--- config.mk ---
export PLATFORM = asap7
export DESIGN_NAME = ps2_keyboard
export DESIGN_NICKNAME = d
export VERILOG_FILES = /design/src/rtl/ps2_pkg.sv /design/src/rtl/ps2_rx_fifo.sv /design/src/rtl/ps2_keyboard.sv
export SDC_FILE = /design/constraint.sdc
export NUM_CORES = 1
export LEC_CHECK = 0
export BUFFER_PORTS_ARGS = -buffer_cell BUFx4_ASAP7_75t_R
export CORE_AREA = 2 2 16.7 13.2
export CORNER = WC
export DETAILED_ROUTE_END_ITERATION = 8
export DIE_AREA = 0 0 18.7 15.2
export GPL_TIMING_DRIVEN = 0
export HOLD_SLACK_MARGIN = 12.0
export PLACE_DENSITY = 0.77
export SLEW_MARGIN = 20
export SYNTH_ARGS = -nofsm -noshare
export SYNTH_HDL_FRONTEND = slang
export SYNTH_SLANG_ARGS = --single-unit
--- constraint.sdc ---
# times in ps, capacitances in fF
create_clock -name clk -period 910 [get_ports clk]
set_clock_uncertainty 20 [all_clocks]
set_input_delay 227.5 -clock clk [delete_from_list [all_inputs] [get_ports clk]]
set_output_delay 227.5 -clock clk [all_outputs]
set_load 2 [all_outputs]
--- src/rtl/ps2_pkg.sv ---
// Shared constants and types for the PS/2 keyboard receiver.
package ps2_pkg;

  // An 11-bit device-to-host frame: start, 8 data bits LSB first, odd parity, stop.
  localparam int PS2_FRAME_BITS = 11;
  localparam int START_BIT      = 0;
  localparam int PARITY_BIT     = 9;
  localparam int STOP_BIT       = 10;

  // Width of the bit counter that walks through one frame (0..10).
  localparam int PS2_CNT_W = $clog2(PS2_FRAME_BITS);

  typedef logic [7:0] byte_t;

endpackage

--- src/rtl/ps2_rx_fifo.sv ---
// Byte FIFO for received scan codes. Pointers carry an extra wrap bit so all
// DEPTH entries are usable. A pop in the same cycle as a push on a full FIFO
// frees the slot first, so that push is accepted.
module ps2_rx_fifo
  import ps2_pkg::*;
#(
  parameter int DEPTH = 8
) (
  input  logic  clk,
  input  logic  clrn,
  input  logic  push,
  input  byte_t push_data,
  input  logic  pop,
  output byte_t rd_data,
  output logic  full,
  output logic  empty,
  output logic  push_drop
);

  localparam int AW = $clog2(DEPTH);

  logic [AW:0] w_ptr;
  logic [AW:0] r_ptr;
  byte_t       mem [DEPTH];
  logic        pop_ok;
  logic        push_ok;

  // Status flags and accepted-operation qualifiers.
  always_comb begin
    empty     = (w_ptr == r_ptr);
    full      = (w_ptr[AW-1:0] == r_ptr[AW-1:0]) && (w_ptr[AW] != r_ptr[AW]);
    pop_ok    = pop && !empty;
    push_ok   = push && (!full || pop_ok);
    push_drop = push && full && !pop_ok;
    rd_data   = mem[r_ptr[AW-1:0]];
  end

  // Read and write pointers.
  always_ff @(posedge clk or negedge clrn) begin
    if (!clrn) begin
      w_ptr <= '0;
      r_ptr <= '0;
    end else begin
      if (push_ok) w_ptr <= w_ptr + 1'b1;
      if (pop_ok)  r_ptr <= r_ptr + 1'b1;
    end
  end

  // Storage, cleared on reset so the head reads 8'h00 afterwards.
  always_ff @(posedge clk or negedge clrn) begin
    if (!clrn) begin
      for (int i = 0; i < DEPTH; i++) mem[i] <= '0;
    end else if (push_ok) begin
      mem[w_ptr[AW-1:0]] <= push_data;
    end
  end

endmodule

--- src/rtl/ps2_keyboard.sv ---
// PS/2 device-to-host receiver: synchronises the raw PS/2 lines, deframes
// 11-bit frames, validates start/parity/stop and queues good bytes.
//
// Consumer handshake: data is meaningful only while ready=1. A byte is
// consumed at every rising clk edge where nextdata_n=0 and ready=1; holding
// nextdata_n low pops one byte per cycle. nextdata_n=0 with ready=0 is ignored.
module ps2_keyboard
  import ps2_pkg::*;
#(
  parameter int FIFO_DEPTH     = 8,
  parameter int TIMEOUT_CYCLES = 50000
) (
  input  logic  clk,
  input  logic  clrn,
  input  logic  ps2_clk,
  input  logic  ps2_data,
  input  logic  nextdata_n,
  output byte_t data,
  output logic  ready,
  output logic  overflow
);

  localparam int TW = $clog2(TIMEOUT_CYCLES + 1);

  logic [2:0]                clk_sync;
  logic [1:0]                data_sync;
  logic                      strobe;
  logic [PS2_CNT_W-1:0]      count;
  logic [PARITY_BIT:START_BIT] buffer;
  logic [TW-1:0]             timer;
  logic                      timeout_hit;
  logic                      frame_valid;
  logic                      fifo_full;
  logic                      fifo_empty;
  logic                      push_drop;
  logic                      pop_fire;

  // Synchronisers: ps2_clk through three flops (idle high), ps2_data through two.
  always_ff @(posedge clk or negedge clrn) begin
    if (!clrn) begin
      clk_sync  <= 3'b111;
      data_sync <= 2'b11;
    end else begin
      clk_sync  <= {clk_sync[1:0], ps2_clk};
      data_sync <= {data_sync[0], ps2_data};
    end
  end

  // Falling-edge strobe, frame check on the stop bit, timeout and pop qualifiers.
  always_comb begin
    strobe      = clk_sync[2] && !clk_sync[1];
    frame_valid = strobe && (count == PS2_CNT_W'(STOP_BIT)) &&
                  !buffer[START_BIT] && data_sync[1] &&
                  (^buffer[PARITY_BIT:START_BIT+1]);
    timeout_hit = (count != '0) && !strobe && (timer == TW'(TIMEOUT_CYCLES - 1));
    pop_fire    = !nextdata_n && !fifo_empty;
  end

  // Bit counter and shift buffer; the stop bit is checked directly, not stored.
  always_ff @(posedge clk or negedge clrn) begin
    if (!clrn) begin
      count  <= '0;
      buffer <= '0;
    end else if (strobe) begin
      if (count == PS2_CNT_W'(STOP_BIT)) begin
        count <= '0;
      end else begin
        buffer[count] <= data_sync[1];
        count         <= count + 1'b1;
      end
    end else if (timeout_hit) begin
      count <= '0;
    end
  end

  // Idle timer: runs only inside a frame, restarts on every strobe.
  always_ff @(posedge clk or negedge clrn) begin
    if (!clrn) begin
      timer <= '0;
    end else if (strobe || (count == '0) || timeout_hit) begin
      timer <= '0;
    end else begin
      timer <= timer + 1'b1;
    end
  end

  // Sticky overflow: set when a good byte is dropped, cleared by a real pop.
  always_ff @(posedge clk or negedge clrn) begin
    if (!clrn) begin
      overflow <= 1'b0;
    end else if (pop_fire) begin
      overflow <= 1'b0;
    end else if (push_drop) begin
      overflow <= 1'b1;
    end
  end

  ps2_rx_fifo #(
    .DEPTH (FIFO_DEPTH)
  ) u_fifo (
    .clk       (clk),
    .clrn      (clrn),
    .push      (frame_valid),
    .push_data (buffer[8:1]),
    .pop       (!nextdata_n),
    .rd_data   (data),
    .full      (fifo_full),
    .empty     (fifo_empty),
    .push_drop (push_drop)
  );

  // Consumer-visible status.
  always_comb begin
    ready = !fifo_empty;
  end

endmodule

--- asap7_excerpts/config.mk ---
# Some lines of asap7/config.mk
# A value set with ?= is a default, which the design's own settings replace.
export DONT_USE_CELLS          = *x1p*_ASAP7* *xp*_ASAP7*
export DONT_USE_CELLS          += SDF* ICG*
export MIN_ROUTING_LAYER       ?= M2
export MIN_CLK_ROUTING_LAYER   ?= M4
export MAX_ROUTING_LAYER       ?= M7
--- asap7_excerpts/tech.lef ---
# Some lines of asap7/lef/asap7_tech_1x_201209.lef
LAYER M2
  TYPE ROUTING ;
  DIRECTION HORIZONTAL ;
  WIDTH 0.018 ;
  PITCH 0.045 0.036 ;
END M2
LAYER M3
  TYPE ROUTING ;
  DIRECTION VERTICAL ;
  PITCH 0.036 ;
  WIDTH 0.018 ;
END M3
LAYER M4
  TYPE ROUTING ;
  DIRECTION HORIZONTAL ;
  PITCH 0.048 ;
  WIDTH 0.024 ;
END M4
LAYER M5
  TYPE ROUTING ;
  DIRECTION VERTICAL ;
  PITCH 0.048 ;
  WIDTH 0.024 ;
END M5
LAYER M6
  TYPE ROUTING ;
  DIRECTION HORIZONTAL ;
  PITCH 0.064 ;
  WIDTH 0.032 ;
END M6
LAYER M7
  TYPE ROUTING ;
  DIRECTION VERTICAL ;
  PITCH 0.064 ;
  WIDTH 0.032 ;
  TYPE ROUTING ;
  DIRECTION VERTICAL ;
END M7
# Some lines of asap7/lef/asap7sc7p5t_28_R_1x_220121a.lef
SITE asap7sc7p5t
  CLASS CORE ;
  SIZE 0.054 BY 0.270 ;
END asap7sc7p5t
--- asap7_excerpts/setRC.tcl ---
# Some lines of asap7/setRC.tcl
# kohm/um and fF/um, for estimates until the routed wires are extracted.
set_layer_rc -layer M2 -resistance 4.62311E-02 -capacitance 1.84542E-01
set_layer_rc -layer M3 -resistance 3.63251E-02 -capacitance 1.53955E-01
set_layer_rc -layer M4 -resistance 2.03083E-02 -capacitance 1.89434E-01
set_layer_rc -layer M5 -resistance 1.93005E-02 -capacitance 1.71593E-01
set_layer_rc -layer M6 -resistance 1.18619E-02 -capacitance 1.76146E-01
set_layer_rc -layer M7 -resistance 1.25311E-02 -capacitance 1.47030E-01
set_wire_rc -signal -resistance 3.23151E-02 -capacitance 1.73323E-01
set_wire_rc -clock -resistance 5.13971E-02 -capacitance 1.44549E-01
--- asap7_excerpts/cells.lib ---
/* Excerpt of the cell library that the flow read, with its values unchanged. Cells: for some kinds
   of gate, the type with the most instances after synthesis of the first run. It also covers part
   of the worst setup path after synthesis of the first run. Some of that path's arcs have their
   delay table, with only the index points near the path's slews and loads. Of an arc's conditions,
   only those that set its delay on the path are kept. Units and nominal conditions, the same in
   each file, are given once. Other cells, attributes and tables are omitted. */
/* asap7/lib/NLDM/asap7sc7p5t_AO_RVT_SS_nldm_211120.lib.gz */
library (asap7sc7p5t_AO_RVT_SS_nldm_211120) {
  delay_model : table_lookup;
  capacitive_load_unit (1,ff);
  leakage_power_unit : "1pW";
  time_unit : "1ps";
  voltage_unit : "1V";
  input_threshold_pct_fall : 50;
  input_threshold_pct_rise : 50;
  nom_temperature : 100;
  nom_voltage : 0.63;
  output_threshold_pct_fall : 50;
  output_threshold_pct_rise : 50;
  slew_lower_threshold_pct_fall : 10;
  slew_lower_threshold_pct_rise : 10;
  slew_upper_threshold_pct_fall : 90;
  slew_upper_threshold_pct_rise : 90;
  operating_conditions (PVT_0P63V_100C) {
    process : 1;
    temperature : 100;
    voltage : 0.63;
  }
  lu_table_template (delay_template_7x7_x1) {
    variable_1 : input_net_transition;
    variable_2 : total_output_net_capacitance;
  }
  cell (AO21x1_ASAP7_75t_R) {
    area : 0.08748;
    pin (Y) {
      direction : output;
      function : "(A1 * A2) + (B)";
      timing () {
        related_pin : "B";
        timing_sense : positive_unate;
        timing_type : combinational;
        when : "(!A1 * A2)";
        cell_fall (delay_template_7x7_x1) {
          index_1 ("10, 20");
          index_2 ("0.72, 1.44");
          values ( \
            "32.5565, 37.1781", \
            "34.9007, 39.5338" \
          );
        }
      }
    }
    pin (A1) {
      direction : input;
      capacitance : 0.514506;
      rise_capacitance : 0.514506;
      fall_capacitance : 0.50706;
    }
    pin (A2) {
      direction : input;
      capacitance : 0.528252;
      rise_capacitance : 0.528014;
      fall_capacitance : 0.528252;
    }
    pin (B) {
      direction : input;
      capacitance : 0.529141;
      rise_capacitance : 0.525341;
      fall_capacitance : 0.529141;
    }
  }
  cell (AOI21x1_ASAP7_75t_R) {
    area : 0.11664;
    leakage_power () {
      value : 1808.77;
    }
    pin (Y) {
      direction : output;
      function : "(!A1 * !B) + (!A2 * !B)";
    }
    pin (A1) {
      direction : input;
      capacitance : 1.02945;
      rise_capacitance : 1.02081;
      fall_capacitance : 1.02945;
    }
    pin (A2) {
      direction : input;
      capacitance : 0.885352;
      rise_capacitance : 0.885352;
      fall_capacitance : 0.883103;
    }
    pin (B) {
      direction : input;
      capacitance : 1.06635;
      rise_capacitance : 1.06635;
      fall_capacitance : 1.06424;
    }
  }
}
/* asap7/lib/NLDM/asap7sc7p5t_INVBUF_RVT_SS_nldm_220122.lib.gz */
library (asap7sc7p5t_INVBUF_RVT_SS_nldm_211120) {
  lu_table_template (delay_template_7x7_x1) {
    variable_1 : input_net_transition;
    variable_2 : total_output_net_capacitance;
  }
  cell (BUFx2_ASAP7_75t_R) {
    area : 0.0729;
    pin (Y) {
      direction : output;
      function : "A";
      timing () {
        related_pin : "A";
        timing_sense : positive_unate;
        timing_type : combinational;
        cell_rise (delay_template_7x7_x1) {
          index_1 ("40, 80");
          index_2 ("2.88, 5.76, 11.52");
          values ( \
            "41.9959, 51.6744, 70.2806", \
            "52.3365, 62.1418, 80.8792" \
          );
        }
      }
    }
    pin (A) {
      direction : input;
      capacitance : 0.5065;
      rise_capacitance : 0.5065;
      fall_capacitance : 0.506375;
    }
  }
  cell (INVx1_ASAP7_75t_R) {
    area : 0.04374;
    leakage_power () {
      value : 707.158;
    }
    pin (Y) {
      direction : output;
      function : "!A";
    }
    pin (A) {
      direction : input;
      capacitance : 0.578766;
      rise_capacitance : 0.578766;
      fall_capacitance : 0.578112;
    }
  }
}
/* asap7/lib/NLDM/asap7sc7p5t_OA_RVT_SS_nldm_211120.lib.gz */
library (asap7sc7p5t_OA_RVT_SS_nldm_211120) {
  lu_table_template (delay_template_7x7_x1) {
    variable_1 : input_net_transition;
    variable_2 : total_output_net_capacitance;
  }
  cell (OA211x2_ASAP7_75t_R) {
    area : 0.11664;
    pin (Y) {
      direction : output;
      function : "(A1 * B * C) + (A2 * B * C)";
      timing () {
        related_pin : "B";
        timing_sense : positive_unate;
        timing_type : combinational;
        when : "(A1 * A2 * C)";
        cell_fall (delay_template_7x7_x1) {
          index_1 ("10, 20, 40");
          index_2 ("1.44, 2.88, 5.76");
          values ( \
            "54.3689, 60.5942, 70.3764", \
            "57.5715, 63.7942, 73.5612", \
            "64.5959, 70.8144, 80.6286" \
          );
        }
      }
    }
    pin (A1) {
      direction : input;
      capacitance : 0.452518;
      rise_capacitance : 0.450054;
      fall_capacitance : 0.452518;
    }
    pin (A2) {
      direction : input;
      capacitance : 0.481403;
      rise_capacitance : 0.481403;
      fall_capacitance : 0.480953;
    }
    pin (B) {
      direction : input;
      capacitance : 0.364942;
      rise_capacitance : 0.364942;
      fall_capacitance : 0.359935;
    }
    pin (C) {
      direction : input;
      capacitance : 0.375156;
      rise_capacitance : 0.375156;
      fall_capacitance : 0.368269;
    }
  }
  cell (OA21x2_ASAP7_75t_R) {
    area : 0.10206;
    pin (Y) {
      direction : output;
      function : "(A1 * B) + (A2 * B)";
      timing () {
        related_pin : "A2";
        timing_sense : positive_unate;
        timing_type : combinational;
        cell_fall (delay_template_7x7_x1) {
          index_1 ("10, 20, 40");
          index_2 ("1.44, 2.88");
          values ( \
            "37.5115, 42.8057", \
            "40.2472, 45.5464", \
            "46.4492, 51.7218" \
          );
        }
      }
    }
    pin (A1) {
      direction : input;
      capacitance : 0.513005;
      rise_capacitance : 0.508331;
      fall_capacitance : 0.513005;
    }
    pin (A2) {
      direction : input;
      capacitance : 0.542924;
      rise_capacitance : 0.542924;
      fall_capacitance : 0.542145;
    }
    pin (B) {
      direction : input;
      capacitance : 0.531608;
      rise_capacitance : 0.531608;
      fall_capacitance : 0.525547;
    }
  }
}
/* asap7/lib/NLDM/asap7sc7p5t_SEQ_RVT_SS_nldm_220123.lib */
library (asap7sc7p5t_SEQ_RVT_SS_nldm_220123) {
  lu_table_template (delay_template_7x7) {
    variable_1 : input_net_transition;
    variable_2 : total_output_net_capacitance;
  }
  cell (DFFASRHQNx1_ASAP7_75t_R) {
    area : 0.37908;
    leakage_power () {
      value : 4004.39;
    }
    pin (QN) {
      direction : output;
      function : "IQN";
      timing () {
        related_pin : "CLK";
        timing_sense : non_unate;
        timing_type : rising_edge;
        cell_rise (delay_template_7x7) {
          index_1 ("5, 10");
          index_2 ("1.44, 2.88, 5.76");
          values ( \
            "83.5419, 97.0244, 119.339", \
            "85.3986, 98.8772, 121.191" \
          );
        }
      }
    }
    pin (CLK) {
      direction : input;
      capacitance : 0.433982;
      rise_capacitance : 0.433982;
      fall_capacitance : 0.433396;
    }
    pin (D) {
      direction : input;
      capacitance : 0.527811;
      rise_capacitance : 0.527811;
      fall_capacitance : 0.521693;
    }
    pin (RESETN) {
      direction : input;
      capacitance : 0.704025;
      rise_capacitance : 0.704025;
      fall_capacitance : 0.701066;
    }
    pin (SETN) {
      direction : input;
      capacitance : 1.02641;
      rise_capacitance : 1.02641;
      fall_capacitance : 1.0259;
    }
    ff (IQN,IQNN) {
      clear : "!SETN";
      clocked_on : "CLK";
      next_state : "!D";
      preset : "!RESETN";
    }
  }
}
/* asap7/lib/NLDM/asap7sc7p5t_SIMPLE_RVT_SS_nldm_211120.lib.gz */
library (asap7sc7p5t_SIMPLE_RVT_SS_nldm_211120) {
  lu_table_template (delay_template_7x7_x1) {
    variable_1 : input_net_transition;
    variable_2 : total_output_net_capacitance;
  }
  cell (AND4x1_ASAP7_75t_R) {
    area : 0.10206;
    leakage_power () {
      value : 1383.4;
    }
    pin (Y) {
      direction : output;
      function : "(A * B * C * D)";
    }
    pin (A) {
      direction : input;
      capacitance : 0.553061;
      rise_capacitance : 0.552403;
      fall_capacitance : 0.553061;
    }
    pin (B) {
      direction : input;
      capacitance : 0.510941;
      rise_capacitance : 0.510941;
      fall_capacitance : 0.502132;
    }
    pin (C) {
      direction : input;
      capacitance : 0.507309;
      rise_capacitance : 0.507309;
      fall_capacitance : 0.496968;
    }
    pin (D) {
      direction : input;
      capacitance : 0.526481;
      rise_capacitance : 0.526481;
      fall_capacitance : 0.514802;
    }
  }
  cell (NAND2x1_ASAP7_75t_R) {
    area : 0.08748;
    pin (Y) {
      direction : output;
      function : "(!A) + (!B)";
      timing () {
        related_pin : "A";
        timing_sense : negative_unate;
        timing_type : combinational;
        cell_fall (delay_template_7x7_x1) {
          index_1 ("40, 80");
          index_2 ("0.72, 1.44");
          values ( \
            "18.3263, 22.4295", \
            "23.3257, 28.7459" \
          );
        }
      }
    }
    pin (A) {
      direction : input;
      capacitance : 0.924899;
      rise_capacitance : 0.924899;
      fall_capacitance : 0.89242;
    }
    pin (B) {
      direction : input;
      capacitance : 0.924444;
      rise_capacitance : 0.924352;
      fall_capacitance : 0.924444;
    }
  }
}
# Word level (Yosys, flattened, before mapping)
# Index checks and enable logic that the tools add are counted.
word_totals:
  mem_bits_rw: 0
  latch_bits: 0
  regBits: 108
  inputBits: 5
  rom_bits: 0
  wordCells: 78
  memories: 0
op_classes:
  mux: 15
  order_cmp: 5
  bitwise_logic: 3
  n_mul: 0
  shifts: 0
  add_sub_neg: 4
  eq_ne: 5
  reduce_logical: 30
  n_div: 0
ops:
  columns: ["op", "n"]
  rows:
  - ["$bwmux W64", 1]
  - ["$bmux W8 S3", 1]
  - ["$demux W8 S3", 1]
  - ["$mux W8", 3]
  - ["$add A16 B1 Y16 const B", 1]
  - ["$eq A16 B16 Y1 const B", 1]
  - ["$mux W16", 1]
  - ["$logic_and A1 B1 Y1", 14]
  - ["$add A4 B1 Y4 const B", 3]
  - ["$mux W4", 3]
  - ["$bwmux W10", 1]
  - ["$reduce_xor A9 Y1", 1]
  - ["$ge A4 B4 Y1 const B", 2]
  - ["$not A3 Y4", 2]
  - ["$logic_not A1 Y1", 7]
  - ["$lt A4 B5 Y1 const B", 1]
  - ["$demux W1 S4", 1]
  - ["$eq A4 B4 Y1", 1]
  - ["$eq A4 B4 Y1 const B", 1]
  - ["$ge A4 B1 Y1 const B", 1]
  - ["$logic_not A4 Y1", 1]
  - ["$lt A4 B1 Y1 const B", 1]
  - ["$reduce_bool A2 Y1", 2]
  - ["$reduce_bool A4 Y1", 1]
  - ["other kinds (6)", 10]

# Depth between registers and ports, before layout
# Gate-level depths: netlist of the first run.
logic_depth:
  ltp_word: 10
  mapped_depth: 9

# Hierarchy
# From an unflattened synthesis of the first run, not the netlist that was laid out.
hier_totals:
  hier_cells: 607
  hier_area_um2: 89.507
by_module_without_submodules:
  columns: ["module", "n_inst", "area_each_um2", "cells_per_inst"]
  rows:
  - ["ps2_rx_fifo", 1, 61.615, 414]
  - ["ps2_keyboard", 1, 27.892, 193]

# Worst setup path after synthesis of the first run
# OpenSTA, ideal clock, no wires.
synth_timing:
  path_kind: "register -> output"
  from: "reg u_fifo.r_ptr[1]"
  to: "out data[4]"
  path_stages_with_launch: 7
  required_time_ps: 662.5
  path_slack_ps: 312.0
  path_buffers: 2
  arrival_time_ps: 350.5
  path_cell_list: "DFFASRHQNx1 BUFx2 BUFx2 NAND2x1 OA211x2 AO21x1 OA21x2"
synth_via:
  elab_chain_len: 4
synth_rtl:
  columns: ["element", "line", "text"]
  rows:
  - ["from (decl)", "ps2_rx_fifo.sv:23", "logic [AW:0] r_ptr;"]
  - ["from (signal assigned)", "ps2_rx_fifo.sv:45", "if (pop_ok) r_ptr <= r_ptr + 1'b1;"]
  - ["$not A3 Y4 (implied by the code)", "ps2_rx_fifo.sv:35", "rd_data = mem[r_ptr[AW-1:0]];"]
  - ["$bmux W8 S3", "ps2_rx_fifo.sv:35", null]
  - ["$mux W8 (implied by the code) (2 in series)", "ps2_rx_fifo.sv:35", null]
  - ["to (decl)", "ps2_keyboard.sv:18", "output byte_t data,"]
# Every way passes these cells. The select of a mux whose other input is x is not followed.

# Final worst setup path of the first run
layout_timing:
  from: "reg u_fifo.r_ptr[0]"
  to: "out data[4]"
# The elaborated chain is that of the path after synthesis.

# Cells and area after synthesis of the first run, for the excerpt's cell types
synth_cell_usage:
  columns: ["cell_type", "n", "area_um2"]
  rows:
  - ["DFFASRHQNx1", 108, 40.941]
  - ["AND4x1", 84, 8.573]
  - ["AOI21x1", 65, 7.582]
  - ["INVx1", 48, 2.100]
  - ["NAND2x1", 47, 4.112]
  - ["BUFx2", 44, 3.208]
  - ["OA211x2", 25, 2.916]
  - ["OA21x2", 19, 1.939]
  - ["AO21x1", 13, 1.137]
  - ["other types (18)", 134, 14.420]
  - ["total", 587, 86.926]

# Slew, load and delay along the worst setup path after synthesis of the first run
# OpenSTA, ideal clock, no wires.
synth_launch:
  path_kind: "register -> output"
  launch_clk_at_ps: 0.0
synth_path_arcs:
  columns: ["cell_type", "arc", "edge_in_out", "input_slew_ps", "load_cap_fF", "cell_delay_ps", "out_arrival_ps"]
  rows:
  - ["DFFASRHQNx1", "CLK -> QN", "rise -> rise", 0.0, 1.94, 86.4, 86.4]
  - ["BUFx2", "A -> Y", "rise -> rise", 48.8, 7.99, 61.2, 147.6]
  - ["BUFx2", "A -> Y", "rise -> rise", 62.3, 6.03, 58.4, 206.0]
  - ["NAND2x1", "A -> Y", "rise -> fall", 48.9, 0.36, 17.2, 223.2]
  - ["OA211x2", "B -> Y", "fall -> fall", 17.5, 0.53, 52.8, 276.1]
  - ["AO21x1", "B -> Y", "fall -> fall", 20.0, 0.54, 33.7, 309.8]
  - ["OA21x2", "A2 -> Y", "fall -> fall", 13.9, 2.00, 40.6, 350.5]
synth_path_end:
  arrival_time_ps: 350.5
  required_time_ps: 662.5
  path_slack_ps: 312.0

==> impl_metrics.env, run 1 <==
export IMPL_ioPinCount=15
export IMPL_hold_buffers=0
export IMPL_ctsResizeCount=0
export IMPL_setup_violations_final=0
export IMPL_holdWs_ps=46.5
export IMPL_viasPerCell=7.76
export IMPL_rsz0062_at_grt="false"
export IMPL_place_gp_congestion=0.595
export IMPL_ys_types=27
export IMPL_hp_start="clk_sync[0]$_DFF_PN1_"
export IMPL_status="complete, no violations"
export IMPL_die_h_um=15.2
export IMPL_cap_violations=0
export IMPL_tightest_slew_ps=107
export IMPL_antenna_diode_count=0
export IMPL_synth_warnings=1
export IMPL_drc=0
export IMPL_hp_class="flop to flop"
export IMPL_avgSynthCellArea_sq_um=0.148
export IMPL_die_w_um=18.7
export IMPL_grt_pass1_wl_mm=2.92
export IMPL_yosys_area_top_type="DFFASRHQNx1"
export IMPL_min_period_ps=805
export IMPL_ys_seq_area_share_pct=47.1
export IMPL_fmax_mhz=1240
export IMPL_cts_sinks=108
export IMPL_hold_violations=0
export IMPL_worstPathArrival_ps=557
export IMPL_drive_gt1_share_pct=22.6
export IMPL_coreArea_sq_um=158
export IMPL_vias=6258
export IMPL_slew_viol_final=0
export IMPL_ir_drop_uv=2920
export IMPL_cts_tree="done"
export IMPL_fp_row_count=40
export IMPL_wl_per_cell_um=2.25
export IMPL_hold_depth=1
export IMPL_r2r_slack_ps=335
export IMPL_routed_wl_mm=1.81
export IMPL_p_leak_uw=0.929
export IMPL_yosys_area_top_type_share_pct=47.1
export IMPL_root_buffer="BUFx4"
export IMPL_cp_max_fo=10
export IMPL_grt_max_degree=41
export IMPL_cts_made_buffers=9
export IMPL_layout_cells_non_filler=806
export IMPL_dieArea_sq_um=284
export IMPL_grt_pass1_vias=5612
export IMPL_synth_area_leaders="DFFASRHQNx1 47%, AND4x1 9.9%, AOI21x1 8.7%"
export IMPL_ys_seq_elements=108
export IMPL_critPathCaptureType="output pin"
export IMPL_path_clk_slew_ps=51
export IMPL_dp_cells=790
export IMPL_cp_start_kind="flop"
export IMPL_io_buffers=14
export IMPL_tns_ps=0
export IMPL_min_period_over_period_pct=88.4
export IMPL_reg2reg_depth=8
export IMPL_crit_required_ps=663
export IMPL_postCtsSetupBuffers=0
export IMPL_min_to="clk_sync[1]$_DFF_PN1_"
export IMPL_r2r_start="buffer[7]$_DFFE_PN0P_"
export IMPL_slew_headroom_pct=66.6
export IMPL_clk_path_buf_depth=2
export IMPL_p_total_uw=491
export IMPL_drt_iter0_markers=273
export IMPL_powerDensity_mw_per_mm2=5000
export IMPL_synthCells=587
export IMPL_critPathLaunch="u_fifo.r_ptr[0]$_DFFE_PN0P_"
export IMPL_htreeDepth=3
export IMPL_hpwl_mm=1.33
export IMPL_overflow=0
export IMPL_clk_latency_ps=103
export IMPL_r2r_end="u_fifo.w_ptr[3]$_DFFE_PN0P_"
export IMPL_fin_nets=726
export IMPL_final_antenna_net_count=0
export IMPL_final_cell_mix="108 x DFFASRHQNx1, 108 x TIEHIx1, 84 x AND4x1"
export IMPL_crit_type="flop to output pin"
export IMPL_grtUsageTotal_pct=7.88
export IMPL_drt_first_pass_iters=4
export IMPL_start_util_pct=55.0
export IMPL_synth_area_sq_um=86.9
export IMPL_area_delta_synth_final_pct=12.9
## power by group
part / switching (uW) / leakage (uW) / internal (uW)
sequential: 8.19 / 0.295 / 106
clock: 41.3 / 0.0296 / 19.0
combinational: 196 / 0.605 / 119
total: 245 / 0.929 / 245
## kinds of logic (layout without fill, tap and decap cells)
logic type,after synthesis,after routing,synth area share [%]
other,1,108,0.0503
flip-flops,108,108,47.1
AND/OR/NAND/NOR,218,218,23.9
XOR/XNOR,23,23,4.31
AO/OA/AOI/OAI,138,138,17.8
buffers and inverters,99,131,6.81
## critical path, cell delays in order (launching register included)
cell	delay, ps
DFFASRHQNx1	113
BUFx2	72
INVx1	64
OA211x2	79
AO21x1	42
OA21x2	40
BUFx4	42
## per-layer routing
metal | vias up | wire length (um) | track usage [%] | share of wire (%)
M1 | 2235 | - | - | -
M2 | 3496 | 670 | 19.3 | 37
M3 | 489 | 900 | 15.7 | 50
M4 | 38 | 219 | 2.25 | 12
M5 | 0 | 23 | 1.11 | 1.3
M6 | 0 | 0 | 0 | 0
M7 | - | 0 | 0 | 0
## synth_stat cells, drive strengths merged
master / n
OR2: 13
AND5: 1
OR4: 1
AOI21: 65
NOR2: 10
AND4: 84
AND3: 23
XNOR2: 17
XOR2: 6
OR5: 11
OA21: 19
NAND3: 1
TIEHI: 1
AO21: 13
INV: 48
BUF: 51
OR3: 21
AND2: 5
OAI22: 1
OA211: 25
NAND2: 47
DFFASRHQN: 108
NOR3: 1
OAI21: 14
AO32: 1
## stage by stage
stage / utilization, % / instance area (sq um) / setup WS (ps)
2_1_floorplan: - / 91.6 / 312
3_3_place_gp: 60.3 / 95.4 / 233
3_5_place_dp: 60.8 / 96.1 / 230
4_1_cts: 62.1 / 98.2 / 108
5_1_grt: 62.1 / 98.2 / 85.3
6_report: 62.1 / 98.2 / 105
## how the worst max path moves through the flow
stage	endpoint	slack (ps)	depth (start not counted)
after floorplan	data[4]	312	6
after global placement	data[4]	233	6
after detailed placement	data[4]	230	6
after CTS	data[4]	108	6
after global routing	data[4]	85	6
final	data[4]	105	6
## sequential cells by signal, summed over array words and instances, names as in the netlist
signal and flops:
count 4, u_fifo.r_ptr 4, timer 16, u_fifo.mem 64
overflow 1, buffer 10, data_sync 2, clk_sync 3
u_fifo.w_ptr 4
## layout make-up
cell class	instances	area [sq um]
Timing Repair Buffer	16	2.11
Inverter	48	2.10
Fill cell	835	59.9
Tap cell	80	2.33
Buffer	51	3.82
Sequential cell	108	40.9
Clock inverter	7	1.21
Tie cell	108	4.72
Clock buffer	9	0.919
Multi-Input combinational cell	379	40.0
Note: power is estimated with default switching activity, not from simulation.
==> inputs of run 2 (changes only) <==
- CORE_AREA: 2 2 16.7 13.2 -> 2 2 16.9 13.4
- DIE_AREA: 0 0 18.7 15.2 -> 0 0 18.9 15.4
- SYNTH_HIERARCHICAL: not set -> 1
- SYNTH_MINIMUM_KEEP_SIZE: not set -> 0
==> run 2 against run 1 <==
  * Routed wire length decreased by 0.77%
  * Critical path depth rose by 1
  * Combinational power fell by 37%
  * Hold slack improved by 1.9 ps
  * First-iteration DRC count fell by 51%
  * Synthesized cell count grew 3.2%
  * Flip-flop and latch count stayed put
  * Non-clock buffer count fell by 6
  * Highest routed layer unchanged
==> impl_metrics.env, run 2 <==
export IMPL_m4_length_um=240
export IMPL_coreArea_sq_um=164
export IMPL_dieArea_sq_um=291
export IMPL_cpMaxStageDelayCell="DFFASRHQNx1"
export IMPL_crit_buf_inv=3
export IMPL_cts_tree="done"
export IMPL_p_leak_uw=1.01
export IMPL_ioPinCount=15
export IMPL_crit_required_ps=663
export IMPL_slew_headroom_pct=47.5
export IMPL_cts_sinks=108
export IMPL_path_clk_slew_ps=52
export IMPL_synth_warnings=33
export IMPL_place_gp_congestion=0.566
export IMPL_fmax_mhz=1280
export IMPL_p_int_uw=212
export IMPL_overflow=0
export IMPL_min_period_ps=779
export IMPL_grtUsageTotal_pct=7.43
export IMPL_cap_violations=0
export IMPL_tightest_slew_ps=168
export IMPL_holdWs_ps=48.4
export IMPL_cpPeakStageDelay_ps=107
export IMPL_io_buffers=14
export IMPL_synthCells=606
export IMPL_drt_first_pass_iters=4
export IMPL_hp_class="flop to flop"
export IMPL_min_period_over_period_pct=85.6
export IMPL_avgSynthCellArea_sq_um=0.148
export IMPL_routed_wl_mm=1.80
export IMPL_wl_m3_um=869
export IMPL_worstPathArrival_ps=532
export IMPL_final_antenna_net_count=0
export IMPL_cp_max_fo=10
export IMPL_die_h_um=15.4
export IMPL_largest_register="u_fifo/mem"
export IMPL_hpwl_mm=1.31
export IMPL_pwr_share_seq_pct=28.8
export IMPL_crit_type="flop to output pin"
export IMPL_setup_violations_final=0
export IMPL_postCtsSetupBuffers=0
export IMPL_grt_pass1_vias=5528
export IMPL_die_w_um=18.9
export IMPL_cp_top_family="buffers and inverters"
export IMPL_hold_buffers=0
export IMPL_status="complete, no violations"
export IMPL_antenna_diode_count=0
export IMPL_largest_reg_flops=64
export IMPL_powerDensity_mw_per_mm2=3610
export IMPL_vias=6244
export IMPL_crit_chain="BUFx4f > BUFx2 > NAND2x1 > OA211x2 > OR3x1 > OA21x2 > BUFx4"
export IMPL_tns_ps=0
export IMPL_fp_row_count=41
export IMPL_grt_max_degree=42
export IMPL_slew_viol_final=0
export IMPL_pwr_share_clk_pct=16.6
export IMPL_fin_nets=744
export IMPL_start_util_pct=54.6
export IMPL_cp_start_kind="flop"
export IMPL_cts_made_buffers=9
export IMPL_htreeDepth=3
export IMPL_wl_per_cell_um=2.18
export IMPL_comb_power_share_pct=54.6
export IMPL_ctsResizeCount=0
export IMPL_root_buffer="BUFx4"
export IMPL_hold_violations=0
export IMPL_clk_latency_ps=103
export IMPL_wl_m2_um=667
export IMPL_power_switching_uw=151
export IMPL_rsz0062_at_grt="false"
export IMPL_drt_iter0_markers=134
export IMPL_reg_top3="u_fifo/mem x64, timer x16, buffer x10"
export IMPL_area_delta_synth_final_pct=13.0
export IMPL_final_cell_mix="108 x DFFASRHQNx1, 108 x TIEHIx1, 64 x NAND2x1"
export IMPL_critPathCaptureType="output pin"
export IMPL_synth_area_sq_um=89.5
export IMPL_clk_path_buf_depth=2
export IMPL_drive_gt1_share_pct=27.8
export IMPL_drc=0
export IMPL_viasPerCell=7.56
export IMPL_grt_pass1_wl_mm=2.86
export IMPL_ir_drop_uv=1630
export IMPL_switching_share_pct=41.4
[run 2: changes by cell type in the layout (fill, tap and decap cells not counted), sizes merged, moves of 13 or more]
cell   delta
AO22     +24
OAI22    +23
NOR2     +29
OR3      +14
AND2     +13
AND4     -70
OA21     +15
AOI21    -57
NAND2    +17
[run 2: worst register-to-register path, delay by kind of cell (launching register included)]
family / cells / stage delay [ps]
buffers and inverters: 3 / 120
DFF: 1 / 112
and+or+nand+nor: 3 / 192
xor gates and xnor gates: 5 / 259
[run 2: final timing paths]
check                      slack (ps)                        start                           to  cells past startpoint
hold / removal                     48       data_sync[0]$_DFF_PN1_       data_sync[1]$_DFF_PN1_                      1
hold reg to reg                    48       data_sync[0]$_DFF_PN1_       data_sync[1]$_DFF_PN1_                      1
setup reg to reg                  172        buffer[7]$_DFFE_PN0P_  u_fifo/w_ptr[3]$_DFFE_PN0P_                     11
min in group asynchronous          98                         clrn        buffer[9]$_DFFE_PN0P_                      1
setup / recovery                  131  u_fifo/r_ptr[0]$_DFFE_PN0P_                      data[2]                      7
max in group asynchronous         604                         clrn   u_fifo/mem[12]$_DFFE_PN0P_                      3
[run 2: area by class of cell]
cell class / instances / area [sq um]
buffer: 45 / 3.81
multi-input combinational: 390 / 41.9
fill: 836 / 62.7
sequential: 108 / 40.9
clock buffer: 9 / 0.919
tap: 82 / 2.39
clock inverter: 7 / 1.41
timing repair buffer: 16 / 2.23
tie: 108 / 4.72
inverter: 61 / 2.68
[run 2: power by group through the flow]
stage | combinational [uW] | clock (uW) | sequential [uW]
after detailed placement | 198 | 0 | 107
after floorplan | 158 | 0 | 106
after global placement | 196 | 0 | 107
final | 199 | 60.5 | 105
after global routing | 207 | 64.7 | 106
after CTS | 198 | 61.1 | 105
[run 2: routing by layer]
metal | global-route usage [%] | part of all wire (%) | vias up
M4 | 2.07 | 13 | 25
M5 | 1.22 | 1.2 | 0
M7 | 0 | 0 | -
M3 | 14.4 | 48 | 492
M6 | 0 | 0 | 0
M1 | - | - | 2231
M2 | 18.5 | 37 | 3496
[run 2: through the flow]
step           worst slack, ps  cells  util, %  instance area [sq um]  power (uW)
2_1_floorplan              240    712        -                   94.1         264
3_3_place_gp               193    808     59.8                   97.9         303
3_5_place_dp               193    810     60.3                   98.7         305
4_1_cts                    133    826     61.7                    101         364
5_1_grt                    116    826     61.7                    101         378
6_report                   131    826     61.7                    101         364
==> inputs of run 3 (changes only) <==
- CORE_AREA: 2 2 16.9 13.4 -> 2 2 24 18.7
- DIE_AREA: 0 0 18.9 15.4 -> 0 0 26 20.7
- PLACE_DENSITY: 0.77 -> 0.45
==> run 3 against run 2 <==
  * Combinational power grew 2%
  * Highest routed layer unchanged
  * Core utilization shrank 33 points
  * Routed wire length grew 18%
  * Maximum frequency grew 3.9%
  * Design area grew 1.1%
  * Die area grew 85%
==> impl_metrics.env, run 3 (synthesis results as in run 2) <==
export IMPL_crit_type="flop to output pin"
export IMPL_dieArea_sq_um=538
export IMPL_hold_buffers=0
export IMPL_hold_violations=0
export IMPL_place_gp_congestion=0.545
export IMPL_tightest_slew_ps=162
export IMPL_cts_made_buffers=9
export IMPL_postCtsSetupBuffers=0
export IMPL_slew_headroom_pct=49.4
export IMPL_top_layer="M5"
export IMPL_ir_drop_uv=1390
export IMPL_wl_m2_um=999
export IMPL_fin_nets=744
export IMPL_critPathCaptureType="output pin"
export IMPL_grt_pass1_wl_mm=3.19
export IMPL_cpMaxStageDelayCell="DFFASRHQNx1"
export IMPL_final_cell_mix="108 x DFFASRHQNx1, 108 x TIEHIx1, 64 x NAND2x1"
export IMPL_io_buffers=14
export IMPL_coreArea_sq_um=361
export IMPL_drive_gt1_share_pct=27.7
export IMPL_largest_register="u_fifo/mem"
export IMPL_powerDensity_mw_per_mm2=3730
export IMPL_ctsResizeCount=0
export IMPL_routed_wl_mm=2.12
export IMPL_root_buffer="BUFx8"
export IMPL_drt_iter0_markers=135
export IMPL_crit_required_ps=663
export IMPL_tns_ps=0
export IMPL_die_h_um=20.7
export IMPL_grtUsageTotal_pct=4.79
export IMPL_drc=0
export IMPL_worstPathArrival_ps=502
export IMPL_wl_per_cell_um=2.45
export IMPL_clk_path_buf_depth=2
export IMPL_fmax_mhz=1330
export IMPL_final_antenna_net_count=0
export IMPL_clk_latency_ps=83
export IMPL_grt_pass1_vias=5356
export IMPL_htreeDepth=3
export IMPL_layout_cells_non_filler=865
export IMPL_drt_first_pass_iters=2
export IMPL_dp_cells=850
export IMPL_wl_m3_um=974
export IMPL_pre_cts_ws_ps=169
export IMPL_m4_length_um=122
export IMPL_antenna_diode_count=0
export IMPL_start_util_pct=24.8
export IMPL_grt_max_degree=41
export IMPL_vias=5996
export IMPL_cts_sinks=108
export IMPL_cts_tree="done"
export IMPL_path_clk_slew_ps=30
export IMPL_cp_start_kind="flop"
export IMPL_cp_max_fo=10
export IMPL_status="complete, no violations"
export IMPL_cpPeakStageDelay_ps=96
export IMPL_viasPerCell=6.93
export IMPL_p_leak_uw=1.02
export IMPL_hpwl_mm=1.48
export IMPL_setup_violations_final=0
export IMPL_slew_viol_final=0
export IMPL_crit_chain="BUFx4f > BUFx2 > NAND2x1 > OA211x2 > OR3x1 > OA21x2 > BUFx4"
export IMPL_die_w_um=26
export IMPL_hp_class="flop to flop"
export IMPL_rsz0062_at_grt="false"
export IMPL_overflow=0
export IMPL_ioPinCount=15
export IMPL_area_delta_synth_final_pct=14.2
export IMPL_cap_violations=0
export IMPL_reg_top3="u_fifo/mem x64, timer x16, buffer x10"
export IMPL_fill_cells=1647
export IMPL_min_period_ps=750
export IMPL_worst_slack_ps=160
export IMPL_fp_row_count=61
export IMPL_min_period_over_period_pct=82.4
export IMPL_largest_reg_flops=64
-- run 3: per-layer routing --
metal | GRT usage (%) | vias up
M1 | - | 2228
M2 | 12.1 | 3563
M3 | 8.90 | 192
M4 | 1.63 | 13
M5 | 0.797 | 0
M6 | 0 | 0
M7 | 0 | -
-- run 3: critical path: cells and delay by family, from the launching register on --
family                 cells  cell delay (ps)
and+or+nand+nor            2               68
DFF                        1               96
buffers and inverters      3              163
AOI/OAI and AO/OA          2               91
-- run 3: power breakdown --
part | internal, uW | total, uW | switching (uW)
clock | 34.9 | 72.6 | 37.7
sequential | 94.8 | 105 | 10.1
combinational | 99.2 | 203 | 103
-- run 3: final timing paths --
kind / start / end / slack, ps / cells past startpoint
max: u_fifo/r_ptr[0]$_DFFE_PN0P_ / data[7] / 160 / 7
max reg2reg: buffer[7]$_DFFE_PN0P_ / u_fifo/mem[1]$_DFFE_PN0P_ / 174 / 11
max in group asynchronous: clrn / clk_sync[2]$_DFF_PN1_ / 557 / 3
min: data_sync[0]$_DFF_PN1_ / data_sync[1]$_DFF_PN1_ / 47 / 1
min reg2reg: data_sync[0]$_DFF_PN1_ / data_sync[1]$_DFF_PN1_ / 47 / 1
min in group asynchronous: clrn / u_fifo/mem[0]$_DFFE_PN0P_ / 120 / 1
-- run 3: layout make-up --
cell class	count	area (sq um)	share of cell area, %
multi-input combinational	390	41.9	41.1
sequential	108	40.9	40.1
tie	108	4.72	4.62
buffer	45	3.81	3.72
tap	122	3.56	3.48
inverter	61	2.68	2.63
timing repair buffer	16	2.23	2.18
clock buffer	12	2.03	1.98
clock inverter	3	0.248	0.243
-- run 3: stage by stage --
step | hold slack, ps | cell area (sq um) | utilization, % | total power (uW)
2_1_floorplan | 47.2 | 94.1 | - | 264
3_3_place_gp | 48.0 | 99.1 | 27.4 | 312
3_5_place_dp | 47.7 | 99.9 | 27.7 | 312
4_1_cts | 47.4 | 102 | 28.3 | 385
5_1_grt | 48.3 | 102 | 28.3 | 397
6_report | 46.8 | 102 | 28.3 | 381
